--- config.mk ---
export PLATFORM = asap7
export DESIGN_NAME = muldiv_ctrl
export DESIGN_NICKNAME = d
export VERILOG_FILES = /design/src/rtl/muldiv_ctrl_pkg.sv /design/src/rtl/muldiv_ctrl_div_iter.sv /design/src/rtl/muldiv_ctrl.sv
export SDC_FILE = /design/constraint.sdc
export NUM_CORES = 1
export LEC_CHECK = 0
export ABC_AREA = 0
export ABC_CLOCK_PERIOD_IN_PS = 990
export BUFFER_PORTS_ARGS = -buffer_cell BUFx2_ASAP7_75t_R
export CORE_MARGIN = 1.2
export CORE_UTILIZATION = 40
export CORNER = TC
export DETAILED_ROUTE_END_ITERATION = 8
export HOLD_SLACK_MARGIN = 2.0
export PLACE_DENSITY = 0.68
export REMOVE_ABC_BUFFERS = 1
export SLEW_MARGIN = 15
export SYNTH_ARGS = -nofsm -noshare
export SYNTH_HDL_FRONTEND = slang
export SYNTH_HIERARCHICAL = 1
export SYNTH_MINIMUM_KEEP_SIZE = 0
export SYNTH_SLANG_ARGS = --single-unit
export TNS_END_PERCENT = 50
--- constraint.sdc ---
# times in ps, capacitances in fF
create_clock -name clk -period 990 [get_ports clk]
set_input_delay 148.5 -clock clk [delete_from_list [all_inputs] [get_ports clk]]
set_output_delay 148.5 -clock clk [all_outputs]
set_load 5 [all_outputs]
--- src/rtl/muldiv_ctrl_pkg.sv ---
// Shared definitions for the HI/LO multiply/divide sequencer: bus widths,
// op and state encodings, and a sign helper used by the divide fix-up.
package muldiv_ctrl_pkg;

   localparam int DATA_W  = 32;
   localparam int DDATA_W = 2 * DATA_W;

   typedef enum logic [1:0] {
      OP_MULT  = 2'b00,
      OP_MULTU = 2'b01,
      OP_DIV   = 2'b10,
      OP_DIVU  = 2'b11
   } op_e;

   typedef enum logic [1:0] {
      ST_IDLE     = 2'b00,
      ST_MUL_WAIT = 2'b01,
      ST_DIV_RUN  = 2'b10,
      ST_DONE     = 2'b11
   } state_e;

   // Two's-complement negate when neg is set; used for magnitudes and fix-up.
   function automatic logic [DATA_W-1:0] cond_neg(input logic [DATA_W-1:0] v,
                                                  input logic              neg);
      return neg ? (~v + DATA_W'(1)) : v;
   endfunction

endpackage

--- src/rtl/muldiv_ctrl_div_iter.sv ---
// Restoring radix-2 divider on unsigned magnitudes: one quotient bit per
// cycle for 32 cycles after load. ready marks the cycle that computes the
// final bit; quotient/remainder carry that step's result combinationally so
// the controller can register them on the same edge.
module div_iter
   import muldiv_ctrl_pkg::*;
(
   input  logic              clk,
   input  logic              rst_n,
   input  logic              i_load,
   input  logic [DATA_W-1:0] i_dividend,
   input  logic [DATA_W-1:0] i_divisor,
   output logic              o_ready,
   output logic [DATA_W-1:0] o_quotient,
   output logic [DATA_W-1:0] o_remainder
);

   logic [DATA_W-1:0] r_rem;
   logic [DATA_W-1:0] r_quo;
   logic [DATA_W-1:0] r_div;
   logic [4:0]        r_step;
   logic              r_busy;

   logic [DATA_W:0]   w_shift;
   logic [DATA_W:0]   w_diff;
   logic [DATA_W-1:0] w_rem_nxt;
   logic [DATA_W-1:0] w_quo_nxt;

   // One trial subtraction: shift in the next dividend bit, keep the
   // difference when it does not borrow.
   always_comb begin
      w_shift   = {r_rem, r_quo[DATA_W-1]};
      w_diff    = w_shift - {1'b0, r_div};
      w_rem_nxt = w_shift[DATA_W-1:0];
      w_quo_nxt = {r_quo[DATA_W-2:0], 1'b0};
      if (!w_diff[DATA_W]) begin
         w_rem_nxt = w_diff[DATA_W-1:0];
         w_quo_nxt = {r_quo[DATA_W-2:0], 1'b1};
      end
   end

   assign o_ready     = r_busy && (r_step == 5'd31);
   assign o_quotient  = w_quo_nxt;
   assign o_remainder = w_rem_nxt;

   // Divider state: load restarts, otherwise step while busy.
   always_ff @(posedge clk or negedge rst_n) begin
      if (!rst_n) begin
         r_rem  <= '0;
         r_quo  <= '0;
         r_div  <= '0;
         r_step <= '0;
         r_busy <= 1'b0;
      end else if (i_load) begin
         r_rem  <= '0;
         r_quo  <= i_dividend;
         r_div  <= i_divisor;
         r_step <= '0;
         r_busy <= 1'b1;
      end else if (r_busy) begin
         r_rem  <= w_rem_nxt;
         r_quo  <= w_quo_nxt;
         r_step <= r_step + 5'd1;
         if (r_step == 5'd31) begin
            r_busy <= 1'b0;
         end
      end
   end

endmodule

--- src/rtl/muldiv_ctrl.sv ---
// EX-stage HI/LO sequencer: issues multiplies to an external pipelined
// multiplier, runs the iterative divider, stalls the pipeline until the
// 64-bit {HI,LO} result is ready and pulses done for one cycle.
module muldiv_ctrl
   import muldiv_ctrl_pkg::*;
#(
   parameter int MUL_LATENCY = 3
)(
   input  logic               clk,
   input  logic               rst_n,
   input  logic               start,
   input  logic [1:0]         op,
   input  logic [DATA_W-1:0]  src_a,
   input  logic [DATA_W-1:0]  src_b,
   input  logic               flush,
   output logic               mul_start,
   output logic               mul_signed,
   output logic [DATA_W-1:0]  mul_a,
   output logic [DATA_W-1:0]  mul_b,
   input  logic [DDATA_W-1:0] mult_result,
   output logic               stall_req,
   output logic               done,
   output logic [DDATA_W-1:0] result
);

   localparam int              CNT_W = $clog2(MUL_LATENCY + 1);
   localparam logic [CNT_W-1:0] LAT_C = CNT_W'(MUL_LATENCY);
   localparam logic [CNT_W-1:0] ONE_C = CNT_W'(1);

   state_e             r_state;
   state_e             w_state_nxt;
   logic [CNT_W-1:0]   r_cnt;
   logic               r_mul_signed;
   logic               r_q_neg;
   logic               r_r_neg;

   logic               w_accept;
   logic               w_op_signed;
   logic               w_div_zero;
   logic               w_div_load;
   logic               w_cap_mul;
   logic               w_cap_div;
   logic               w_div_ready;
   logic [DATA_W-1:0]  w_quo;
   logic [DATA_W-1:0]  w_rem;

   assign w_op_signed = ~op[0];
   assign w_div_zero  = op[1] && (src_b == '0);
   assign w_div_load  = w_accept && op[1] && !w_div_zero;

   div_iter u_div_iter (
      .clk         (clk),
      .rst_n       (rst_n),
      .i_load      (w_div_load),
      .i_dividend  (cond_neg(src_a, w_op_signed & src_a[DATA_W-1])),
      .i_divisor   (cond_neg(src_b, w_op_signed & src_b[DATA_W-1])),
      .o_ready     (w_div_ready),
      .o_quotient  (w_quo),
      .o_remainder (w_rem)
   );

   // Next-state and control outputs; flush always returns to IDLE.
   always_comb begin
      w_state_nxt = r_state;
      w_accept    = 1'b0;
      w_cap_mul   = 1'b0;
      w_cap_div   = 1'b0;
      case (r_state)
         ST_IDLE: begin
            if (start && !flush) begin
               w_accept = 1'b1;
               if (!op[1])          w_state_nxt = ST_MUL_WAIT;
               else if (w_div_zero) w_state_nxt = ST_DONE;
               else                 w_state_nxt = ST_DIV_RUN;
            end
         end
         ST_MUL_WAIT: begin
            if (flush) begin
               w_state_nxt = ST_IDLE;
            end else if (r_cnt == LAT_C) begin
               w_cap_mul   = 1'b1;
               w_state_nxt = ST_DONE;
            end
         end
         ST_DIV_RUN: begin
            if (flush) begin
               w_state_nxt = ST_IDLE;
            end else if (w_div_ready) begin
               w_cap_div   = 1'b1;
               w_state_nxt = ST_DONE;
            end
         end
         default: w_state_nxt = ST_IDLE;
      endcase
   end

   assign stall_req  = ((r_state == ST_IDLE) && start && !flush) ||
                       (r_state == ST_MUL_WAIT) || (r_state == ST_DIV_RUN);
   assign done       = (r_state == ST_DONE) && !flush;
   assign mul_start  = (r_state == ST_MUL_WAIT) && (r_cnt == ONE_C);
   assign mul_signed = r_mul_signed;

   // State register.
   always_ff @(posedge clk or negedge rst_n) begin
      if (!rst_n) r_state <= ST_IDLE;
      else        r_state <= w_state_nxt;
   end

   // Operand latch, multiply latency counter and result capture.
   always_ff @(posedge clk or negedge rst_n) begin
      if (!rst_n) begin
         r_cnt        <= '0;
         r_mul_signed <= 1'b0;
         r_q_neg      <= 1'b0;
         r_r_neg      <= 1'b0;
         mul_a        <= '0;
         mul_b        <= '0;
         result       <= '0;
      end else begin
         if (w_accept) begin
            mul_a        <= src_a;
            mul_b        <= src_b;
            r_mul_signed <= (op == OP_MULT);
            r_q_neg      <= w_op_signed & (src_a[DATA_W-1] ^ src_b[DATA_W-1]);
            r_r_neg      <= w_op_signed & src_a[DATA_W-1];
            r_cnt        <= ONE_C;
            if (w_div_zero) begin
               result <= {src_a, {DATA_W{1'b1}}};
            end
         end else if (r_state == ST_MUL_WAIT) begin
            r_cnt <= r_cnt + ONE_C;
         end else begin
            r_cnt <= '0;
         end
         if (w_cap_mul) begin
            result <= mult_result;
         end
         if (w_cap_div) begin
            result <= {cond_neg(w_rem, r_r_neg), cond_neg(w_quo, r_q_neg)};
         end
      end
   end

endmodule
Word level (Yosys, flattened, before mapping)
Cells that the tools add are included.
Widths: inputs -> output; s select.
{"block": "totals", "register_bits": 237, "inputBits": 134, "wordCells": 96}
{"block": "classes", "addsub": 7, "eq_ne": 9, "muxes": 37, "bitwise_logic": 9, "n_reduce_logical": 21}
{"cell": "$mux 32", "count": 9}
{"cell": "$mux 64", "count": 4}
{"cell": "$add 32x1->32 const B", "count": 4}
{"cell": "$not 32->32", "count": 4}
{"cell": "$sub 33x32->33", "count": 1}
{"cell": "$logic_not 32->1", "count": 1}
{"cell": "$mux 2", "count": 8}
{"cell": "$mux 1", "count": 13}
{"cell": "$mux 5", "count": 2}
{"cell": "$logic_and 1x1->1", "count": 9}
{"cell": "$eq 2x2->1 const B", "count": 3}
{"cell": "$pmux 2 s3", "count": 1}
{"cell": "$reduce_bool 3->1", "count": 2}
{"cell": "$add 5x1->5 const B", "count": 1}
{"cell": "$eq 5x5->1 const B", "count": 1}
{"cell": "$eq 2x1->1 const B", "count": 2}
{"cell": "$logic_not 2->1", "count": 2}
{"cell": "$and 1x1->1", "count": 3}
{"cell": "$ne 3x2->1 const B", "count": 1}
{"cell": "$ne 3x3->1 const B", "count": 1}
{"cell": "$reduce_and 3->1", "count": 1}
{"cell": "$add 2x1->2 const B", "count": 1}
{"cell": "$logic_not 1->1", "count": 2}
{"cell": "$logic_or 1x1->1", "count": 2}
{"cell": "5 further kinds", "count": 5}

Longest topological paths before layout
Gate-level depths: netlist (run 1).
{"block": "logic_depth", "depth_word": 7, "depth_mapped": 20, "depth_no_buf": 18}

Cells and area by module
The synthesis (run 1) kept the hierarchy.
{"mod": "muldiv_ctrl", "instances": 1, "cells_each": 1057, "area_per_inst_um2": 142.272}
{"mod": "div_iter", "instances": 1, "cells_each": 982, "area_per_inst_um2": 126.467}

Worst setup path before layout (run 1)
Ideal clock, no wire load.
{"block": "synth_timing", "path_type": "register -> register", "startpoint": "register u_div_iter.r_div[0]", "endpoint": "register result[60]", "setup_time_ps": 8.4, "t_arrival_ps": 683.0, "path_slack_ps": 298.6, "stages_incl_launch_ff": 21, "n_path_buf": 2, "synth_period_minus_slack_ps": 691.4, "path_cell_list": "DFFASRHQNx1 INVx1 AND2x2 FAx1 MAJx2 OA211x2 OA211x2 OR3x1 AOI211x1 XNOR2x2 INVx4 BUFx2 AND2x2 XNOR2x2 OR4x1 OR4x1 BUFx2 OA21x2 XOR2x2 AO222x2 OA21x2"}
{"block": "synth_via", "elab_chain_cells": 6}
{"item": "from (decl)", "line_no": "muldiv_ctrl_div_iter.sv:20", "text": "logic [DATA_W-1:0] r_div;"}
{"item": "from (signal assigned)", "line_no": "muldiv_ctrl_div_iter.sv:57", "text": "r_div <= i_divisor;"}
{"item": "$sub 33x32->33", "line_no": "muldiv_ctrl_div_iter.sv:33", "text": "w_diff = w_shift - {1'b0, r_div};"}
{"item": "$mux 32", "line_no": "muldiv_ctrl_div_iter.sv:36", "text": "if (!w_diff[DATA_W]) begin"}
{"item": "via w_rem[0]", "line_no": "muldiv_ctrl.sv:45", "text": "logic [DATA_W-1:0] w_rem;"}
{"item": "$not 32->32", "line_no": "muldiv_ctrl_pkg.sv:25", "text": "return neg ? (~v + DATA_W'(1)) : v;"}
{"item": "$add 32x1->32", "line_no": "muldiv_ctrl_pkg.sv:25"}
{"item": "$mux 32", "line_no": "muldiv_ctrl_pkg.sv:25"}
{"item": "$mux 64", "line_no": "muldiv_ctrl.sv:138", "text": "if (w_cap_div) begin"}
{"item": "to (signal assigned)", "line_no": "muldiv_ctrl.sv:128", "text": "result <= {src_a, {DATA_W{1'b1}}};"}
{"item": "to (signal assigned)", "line_no": "muldiv_ctrl.sv:136", "text": "result <= mult_result;"}
{"item": "to (signal assigned)", "line_no": "muldiv_ctrl.sv:139", "text": "result <= {cond_neg(w_rem, r_r_neg), cond_neg(w_quo, r_q_neg)};"}
{"item": "to (decl)", "line_no": "muldiv_ctrl.sv:23", "text": "output logic [DDATA_W-1:0] result"}
The timed path passes the listed nets, and every way through them passes these cells.
A chain may end at the register's enable or synchronous reset.

Worst setup path in the final report (run 1)
{"block": "layout_timing", "startpoint": "register u_div_iter.r_div[0]", "endpoint": "register result[54]"}
The elaborated chain is that of the path after synthesis.

==> reports/summary.txt, run 1 <==
RSZ-0062 raised after global routing: false
Largest net degree at the start of global routing: 130
CTS buffer count: 16
CP cell instances: INVx1 -> AND2x2 -> FAx1 -> MAJx2 -> OA211x2 -> OA211x2 -> OR3x1 -> AOI211x1 -> XNOR2x2 -> INVx4 -> AND2x2 -> XNOR2x2 -> OR4x1 -> OR4x1 -> OA21x2 -> XOR2x2 -> AO222x2 -> OA21x2
Top-level port count: 266
Starting density of the core: 40.5%
Hold Violations, Final: 0
#FFs+latches synth: 237
Power Total: 2.93 mW
Die X: 28.3 um
Post-synthesis average cell area: 0.132 sq um
Number of I/O port buffers: 265
First-pass GRT wire length: 10300 um
Pleak: 208 nW
Gr usage total: 9.86%
H-tree Lvls: 1
DP Wirelength: 5180 um
Max_slew headroom: 20.8%
CP required: 1055 ps
Max Fclk: 1.25 GHz
Post-CTS setup buffers: 0
Fin nets: 2557
Routed WL per cell: 2.57 um
Max-cap viol count: 0
CP Launch Point: u_div_iter/r_div[0]
Post-Place Setup Slack: 202 ps
Status: finished clean
Clk root buf: BUFx8
Seq/Total Area, Yosys: 33.4%
Worst skew pair latency: 87 ps
Post-Route Skew: 8.99 ps
Post-synth cell types: 43
Post-route clock period utilization: 81.0%
Mapped Area: 269 sq um
Number of global-route vias before repair: 18624
R2r setup slk: 188 ps
M3 WL post-DR: 3320 um
Slew Limit Fails: 0
Fin util: 45.5%
Hold Crit Class: reg -> reg
Slew @ Worst Pin: 253 ps
Core region area: 663 sq um
Final Wtd Congestion: 0.596
ANT cells: 0
CP max stage delay: 70 ps
Filler cells: 3313
Clock tree buffer depth: 3
Hold path depth: 1
M4 wire len: 700 um
Site Rows: 95
Layout cell share with drive strength beyond 1: 39.8%
CTS tree: done
Final min period: 802 ps
Worst R2R Start: u_div_iter/r_div[0]
Critical Path Sink Type: register
WHS Endpoint: result[42]
Worst VDD drop: 4.06 mV
Post-cts repair resize count: 0
Crit path DAT: 867 ps
Worst r2r dst: result[54]
Worst-path maximum fanout: 73
Worst reg2reg path depth: 18
Routed WL: 6860 um
Yosys warning count: 33
Finish-stage setup viols: 0
Pwr Density: 9710 nW/um^2
ANT nets after route: 0
Vias per cell: 7.75
DIE HEIGHT: 28.3 um
Final Worst Setup Slack: 188 ps
M2 Routed Length: 2610 um
Finished Cell Area: 302 sq um
DRC: 0
Area Overhead vs Synth: 12.4%
Grt total ovfl: 0
Top sig layer: M5
Critical path class: reg -> reg
Initial DRC count: 509
Die area: 802 sq um
CTS sink count: 237
Crit start category: register
Vias: 20697
Clock transition at the registers of the reported paths: 17 ps
Iteration count of the initial detailed-routing pass: 5
# hold bufs at CTS: 0
Min-delay src: result[42]
Synthesized instance count: 2039
CP max-delay cell: OR4x1
Cell Area, Placed: 295 sq um
[through the flow]
| stage | hold WS (ps) | setup TNS [ps] | cells |
|---|---|---|---|
| after floorplan | 55.2 | -19094 | 2122 |
| after global placement | 58.0 | 0 | 2642 |
| after detailed placement | 58.4 | 0 | 2642 |
| after CTS | 58.0 | 0 | 2670 |
| after global routing | 59.4 | 0 | 2670 |
| final | 57.7 | 0 | 2670 |
[routing by layer]
layer | vias to the layer above | track usage, %
M5 | 0 | 1.96
M1 | 7559 | -
M2 | 11526 | 23.7
M3 | 1430 | 20.1
M4 | 182 | 2.32
M6 | 0 | 0
M7 | - | 0
[critical path, delay by kind of cell, from the launching register on]
kind            cells  cell delay, ps
buf+inv             2              93
flops               1              62
simple gates        5             243
fa+ha+maj           2              64
compound gates      6             172
xor+xnor            3             124
[layout make-up]
cell class | count | area (sq um) | area share (%)
Tap cell | 238 | 6.94 | 2.30
Clock buffer | 25 | 6.40 | 2.12
Clock inverter | 3 | 0.481 | 0.159
Tie cell | 237 | 10.4 | 3.43
Inverter | 241 | 10.6 | 3.52
Multi-Input combinational cell | 1407 | 156 | 51.8
Sequential cell | 237 | 89.8 | 29.8
Timing Repair Buffer | 282 | 21.1 | 6.97
[logic make-up after synthesis]
logic type / Yosys count / synth area share [%]
flops: 237 / 33.4
buf+inv: 393 / 8.39
fa+ha+maj: 7 / 0.369
other cells: 2 / 0.0326
compound gates: 547 / 23.2
simple gates: 647 / 22.2
xor+xnor: 206 / 12.3
[sequential cells by signal, summed over array words and instances, names as in the netlist, 2 cells and up]
register,count
result,64
mul_a,32
mul_b,32
u_div_iter/r_div,32
u_div_iter/r_quo,32
u_div_iter/r_rem,32
u_div_iter/r_step,5
r_cnt,2
r_state,2
[placed cells by master (no fill, tap or decap), types with 10 or more instances in the layout]
cell type	count
OR2x2	29
AOI22x1	13
XNOR2x2	125
OR5x1	19
OA222x2	20
OA31x2	10
BUFx16f	14
INVx1	239
OA21x2	98
AO221x1	17
AND2x2	174
XOR2x2	74
NOR2x1	45
NAND2x1	100
OR4x1	62
AND5x1	27
TIEHIx1	237
AND4x1	17
OAI21x1	13
BUFx3	14
AO22x1	15
OR3x1	112
OA211x2	87
AND3x1	57
AOI21x1	42
DFFASRHQNx1	237
AO21x1	187
BUFx2	265
OA22x2	12
[cells in the mapped netlist (all sizes together)]
cell | instances | area share [%]
AND2 | 174 | 5.7
AND3 | 57 | 1.9
AND4 | 17 | 0.65
AND5 | 27 | 1.2
AO21 | 187 | 6.1
AO211 | 2 | 0.17
AO22 | 15 | 0.73
AO221 | 20 | 1.1
AO222 | 9 | 0.59
AO31 | 4 | 0.35
AO32 | 6 | 0.26
AOI21 | 42 | 1.8
AOI211 | 9 | 0.59
AOI22 | 13 | 0.71
BUF | 152 | 4.4
DFFASRHQN | 237 | 33
FA | 1 | 0.076
INV | 241 | 3.9
MAJ | 6 | 0.29
NAND2 | 101 | 3.3
NAND3 | 4 | 0.34
NOR2 | 45 | 1.5
OA21 | 98 | 3.7
OA211 | 87 | 3.8
OA22 | 12 | 0.65
OA222 | 20 | 1.3
OA31 | 10 | 0.81
OAI21 | 13 | 0.56
OR2 | 29 | 0.94
OR3 | 112 | 3.6
OR4 | 62 | 2.4
OR5 | 19 | 0.82
TIEHI | 2 | 0.033
XNOR2 | 132 | 7.9
XOR2 | 74 | 4.4
[report_power, final]
part	leakage, nW	internal, mW	total (mW)	switching, mW
clock network	10.1	0.136	0.244	0.108
logic	156	1.02	2.07	1.05
registers	41.7	0.495	0.619	0.125
[how the worst max path moves through the flow]
| stage | endpoint | slack [ps] | depth (start not counted) |
|---|---|---|---|
| 6_report | result[54] | 188 | 18 |
| 5_1_grt | result[54] | 168 | 18 |
| 4_1_cts | result[60] | 196 | 18 |
| 3_5_place_dp | result[60] | 202 | 18 |
| 3_3_place_gp | result[60] | 210 | 18 |
| 2_1_floorplan | u_div_iter/r_rem[24] | -270 | 7 |
No activity file was read; power rests on OpenSTA's default activity.
==> run 2, diff against run 1 <==
- ABC_CLOCK_PERIOD_IN_PS: 990 -> 690
- PLACE_DENSITY: 0.68 -> 0.71
- clock period: 990 -> 690 ps (I/O delays scaled with it)
==> run 2 against run 1 <==
Net effect: count of clock-buffer cells in the layout down 1; clock skew decreased by 0.44 ps; die area did not move; highest routed layer unchanged; sequential cell count did not move; sequential share of layout area down 0.47 points; critical path depth increased by 2; register-to-register slack got worse by 170 ps.
==> reports/summary.txt, run 2 (same netlist as run 1, synthesis figures left out) <==
# hold bufs at CTS: 0
Largest register FFs: 64
Critical Path Sink Type: register
CP required: 755 ps
Pwr Density: 14200 nW/um^2
Clock transition at the registers of the reported paths: 16 ps
Die X: 28.3 um
Setup tns final: 0 ps
Layout cell share with drive strength beyond 1: 41.0%
Max_slew headroom: 29.2%
Number of global-route vias before repair: 18802
Area Overhead vs Synth: 14.2%
Top reg by flops: result
Largest net degree at the start of global routing: 131
Post-Place Setup Slack: 14.5 ps
Final Worst Setup Slack: 13.9 ps
Vias per cell: 7.73
Starting density of the core: 40.5%
Max Fclk: 1.48 GHz
M2 Routed Length: 2610 um
Worst VDD drop: 4.80 mV
Layout Cells excl Fill: 2719
Slew @ Worst Pin: 227 ps
Die area: 802 sq um
Iteration count of the initial detailed-routing pass: 4
CP cell instances: INVx1 -> AND2x2 -> FAx1 -> MAJx2 -> OA211x2 -> OA211x2 -> OR3x1 -> AOI211x1 -> XNOR2x2 -> BUFx6f -> INVx4 -> BUFx6f -> AND2x2 -> OR2x2 -> OR4x1 -> OR4x2 -> OA21x2 -> XOR2x2 -> AO222x2 -> OA21x2
Post-Route Skew: 8.55 ps
CP max stage delay: 61 ps
Max-cap viol count: 0
Core region area: 663 sq um
Clock tree buffer depth: 3
Worst-path maximum fanout: 11
Critical path class: reg -> reg
Status: finished clean
Routed WL: 6920 um
DRC: 0
CTS sink count: 237
Pleak: 215 nW
DP Wirelength: 5240 um
M4 wire len: 698 um
Site Rows: 95
M3 WL post-DR: 3400 um
Worst skew pair latency: 89 ps
Fin nets: 2606
Clk root buf: BUFx8
CTS tree: done
Fin util: 46.2%
Hold Violations, Final: 0
Slew Limit Fails: 0
CP max-delay cell: OR4x2
ANT nets after route: 0
Gr usage total: 9.90%
H-tree Lvls: 1
Initial DRC count: 538
Most frequent cells in the layout: BUFx2 (268), INVx1 (239), DFFASRHQNx1 (237), TIEHIx1 (237), AO21x1 (187)
First-pass GRT wire length: 10300 um
Final Wtd Congestion: 0.594
Dpl cells: 2673
Finish-stage setup viols: 0
Crit start category: register
Worst r2r dst: result[60]
Final min period: 676 ps
Commonest non-fill, non-tap cell in the layout: BUFx2
ANT cells: 0
Routed WL per cell: 2.55 um
Worst R2R Start: u_div_iter/r_div[0]
Crit path DAT: 741 ps
Number of I/O port buffers: 265
CTS buffer count: 16
Post-route clock period utilization: 98.0%
R2r setup slk: 14 ps
Vias: 21027
Worst hold margin: 11.4 ps
Hold Crit Class: in -> async
Grt total ovfl: 0
Worst reg2reg path depth: 20
Top-level port count: 266
DIE HEIGHT: 28.3 um
RSZ-0062 raised after global routing: true
==> run 2: cell count changes in the layout (fill, tap and decap cells not counted), moves of 2 or more <==
cell	change
BUFx3	+35
BUFx6f	+7
BUFx2	+3
BUFx8	-3
BUFx12f	+2
BUFx4f	+2
==> run 2: how the worst max path moves through the flow <==
stage	from	to	slack, ps
6_report	u_div_iter/r_div[0]	result[60]	14
5_1_grt	u_div_iter/r_div[0]	result[60]	-2
4_1_cts	u_div_iter/r_div[0]	result[63]	8
3_5_place_dp	u_div_iter/r_div[0]	result[63]	15
3_3_place_gp	u_div_iter/r_div[0]	result[63]	16
2_1_floorplan	r_state[1]	u_div_iter/r_rem[24]	-534
==> run 2: metrics by stage <==
step | area (sq um) | total power, mW
6_report | 307 | 4.35
5_1_grt | 307 | 4.49
4_1_cts | 304 | 4.25
3_5_place_dp | 298 | 3.92
3_3_place_gp | 298 | 3.89
2_1_floorplan | 267 | 3.38
==> run 2: per-layer routing <==
metal	share of wire, %	up-vias	track usage [%]
M1	-	7656	-
M2	38	11653	23.8
M3	49	1529	20.7
M4	10	189	2.13
M5	3.0	0	1.64
M6	0	0	0
M7	0	-	0
==> run 2: report_power, final <==
| part | internal (mW) | switching (mW) |
|---|---|---|
| Sequential | 0.710 | 0.160 |
| Combinational | 1.59 | 1.56 |
| Clock | 0.179 | 0.154 |
==> run 2: area by class of cell <==
| class | instances | area (sq um) |
|---|---|---|
| fill | 3365 | 357 |
| clock inverter | 4 | 0.321 |
| tie | 237 | 10.4 |
| timing repair buffer | 329 | 26.3 |
| tap | 238 | 6.94 |
| timing repair inverter | 2 | 0.146 |
| inverter | 241 | 10.6 |
| clock buffer | 24 | 5.89 |
| multi-input combinational | 1407 | 156 |
| sequential | 237 | 89.8 |
==> run 2: worst max-delay path, delay by kind of cell (launching register included) <==
family                     cells  cell delay (ps)
AOI/OAI and AO/OA              6              166
adders and majority gates      2               64
xor gates and xnor gates       2               67
DFF                            1               61
buffers and inverters          4               73
and+or+nand+nor                6              215
==> run 2: repair_timing <==
| item | 4_1_cts | 5_1_grt |
|---|---|---|
| setup endpoints to repair | 0 | 10 |
| gates resized for setup | 0 | 9 |
| setup buffers | 0 | 14 |
| hold endpoints to repair | 0 | 0 |
==> run 3, diff against run 2 <==
- CORE_ASPECT_RATIO: unset -> 1.1
==> run 3 against run 2 <==
Net effect: via count down 0.54%; global-route usage about the same; sequential share of layout area unchanged; sequential cell count unchanged; clock skew up 1.0 ps; cell area unchanged; setup slack worse by 2.4 ps; critical endpoint unchanged.
==> reports/summary.txt, run 3 (same netlist as run 1, synthesis figures left out) <==
First-pass GRT wire length: 10300 um
Fin nets: 2611
Critical path class: reg -> reg
Worst hold margin: 11.6 ps
Clock tree buffer depth: 3
Hold Crit Class: in -> async
Critical Path Sink Type: register
Largest register FFs: 64
M2 GRT Util: 22.5%
Final min period: 678 ps
Top reg by flops: result
Post-route clock period utilization: 98.3%
Hold Violations, Final: 0
Grt total ovfl: 0
M4 Usage GRT: 1.75%
ANT nets after route: 0
Crit start category: register
Slew Limit Fails: 0
Number of I/O port buffers: 265
Largest net degree at the start of global routing: 130
Routed WL per cell: 2.58 um
Layout cell share with drive strength beyond 1: 41.2%
Max_slew headroom: 17.9%
Pwr Density: 14400 nW/um^2
DIE HEIGHT: 29.6 um
Starting density of the core: 40.4%
Status: finished clean
Clock transition at the registers of the reported paths: 16 ps
# hold bufs at CTS: 0
Vias per cell: 7.79
Routed WL: 6930 um
Slew @ Worst Pin: 263 ps
H-tree Lvls: 1
CP required: 754 ps
Initial DRC count: 602
DRC: 0
Worst-path maximum fanout: 8
Dpl cells: 2631
Post-Route Skew: 9.58 ps
Worst VDD drop: 4.76 mV
DP Wirelength: 5230 um
Layout Cells excl Fill: 2686
Number of global-route vias before repair: 19236
Top-level port count: 266
Vias: 20914
CTS sink count: 237
Core region area: 665 sq um
Site Rows: 100
Die X: 27.1 um
Worst skew pair latency: 88 ps
Fin util: 46.2%
Iteration count of the initial detailed-routing pass: 4
Finish-stage setup viols: 0
Max-cap viol count: 0
Power Total: 4.43 mW
Max Fclk: 1.47 GHz
Gr usage total: 9.92%
Crit path DAT: 742 ps
M3 usage: 21.8%
ANT cells: 0
Final Wtd Congestion: 0.568
Most frequent cells in the layout: BUFx2 (266), INVx1 (239), DFFASRHQNx1 (237), TIEHIx1 (237), AO21x1 (187)
CTS buffer count: 17
R2r setup slk: 12 ps
Commonest non-fill, non-tap cell in the layout: BUFx2
Busiest grt layer: M2
Pleak: 216 nW
Setup tns final: 0 ps
Die area: 802 sq um
Area Overhead vs Synth: 14.2%
Clk root buf: BUFx8
CTS tree: done
-- run 3: worst max-delay path, cell delays in order (launching register included) --
cell         delay (ps)
DFFASRHQNx1          63
INVx1                17
AND2x2               25
FAx1                 25
MAJx2                39
OA211x2              34
OA211x2              33
OR3x1                32
AOI211x1             18
XNOR2x2              48
BUFx6f               25
INVx5                10
AND2x2               21
XNOR2x2              37
OR4x1                43
OR4x2                64
OA21x2               35
XOR2x2               34
AO222x2              24
OA21x2               22
-- run 3: path summary, 6_finish.rpt --
kind                                      from                   end  cells past startpoint
max                        u_div_iter/r_div[0]            result[60]                     19
min                                      rst_n              mul_b[0]                      1
max reg2reg                u_div_iter/r_div[0]            result[60]                     19
min reg2reg                         result[56]            result[56]                      1
max in group asynchronous                rst_n  u_div_iter/r_rem[24]                      3
min in group clk                      src_b[6]              mul_b[6]                      2
-- run 3: cell type report --
cell class,count,area (sq um)
Sequential cell,237,89.8
Tap cell,200,5.83
Tie cell,237,10.4
Inverter,241,10.6
Clock inverter,6,1.06
Timing Repair inverter,2,0.190
Fill cell,3278,358
Clock buffer,23,5.89
Multi-Input combinational cell,1407,156
Timing Repair Buffer,333,26.7
-- run 3: layer usage --
layer | up-vias | wire, um
M5 | 0 | 208
M2 | 11597 | 2480
M7 | - | 0
M1 | 7667 | -
M6 | 0 | 0
M3 | 1473 | 3560
M4 | 177 | 686
-- run 3: through the flow --
step                      worst slack [ps]  instance area, sq um
after floorplan                       -534                   267
after global placement                12.1                   297
after detailed placement              7.50                   297
after CTS                             3.58                   304
after global routing                 -2.78                   307
final                                 11.5                   307
-- run 3: timing repair --
action,in CTS,in global routing
gates resized for setup,1,9
gates cloned,0,2
endpoints found under the hold margin,0,0
pin swaps,0,24
setup endpoints to repair,1,11
setup buffers,0,23
-- run 3: where the power goes --
part	internal (mW)	total [mW]	leakage (nW)	switching [mW]
registers	0.710	0.871	41.7	0.161
clock network	0.184	0.346	10.0	0.162
logic	1.63	3.21	164	1.58
total	2.52	4.43	216	1.91
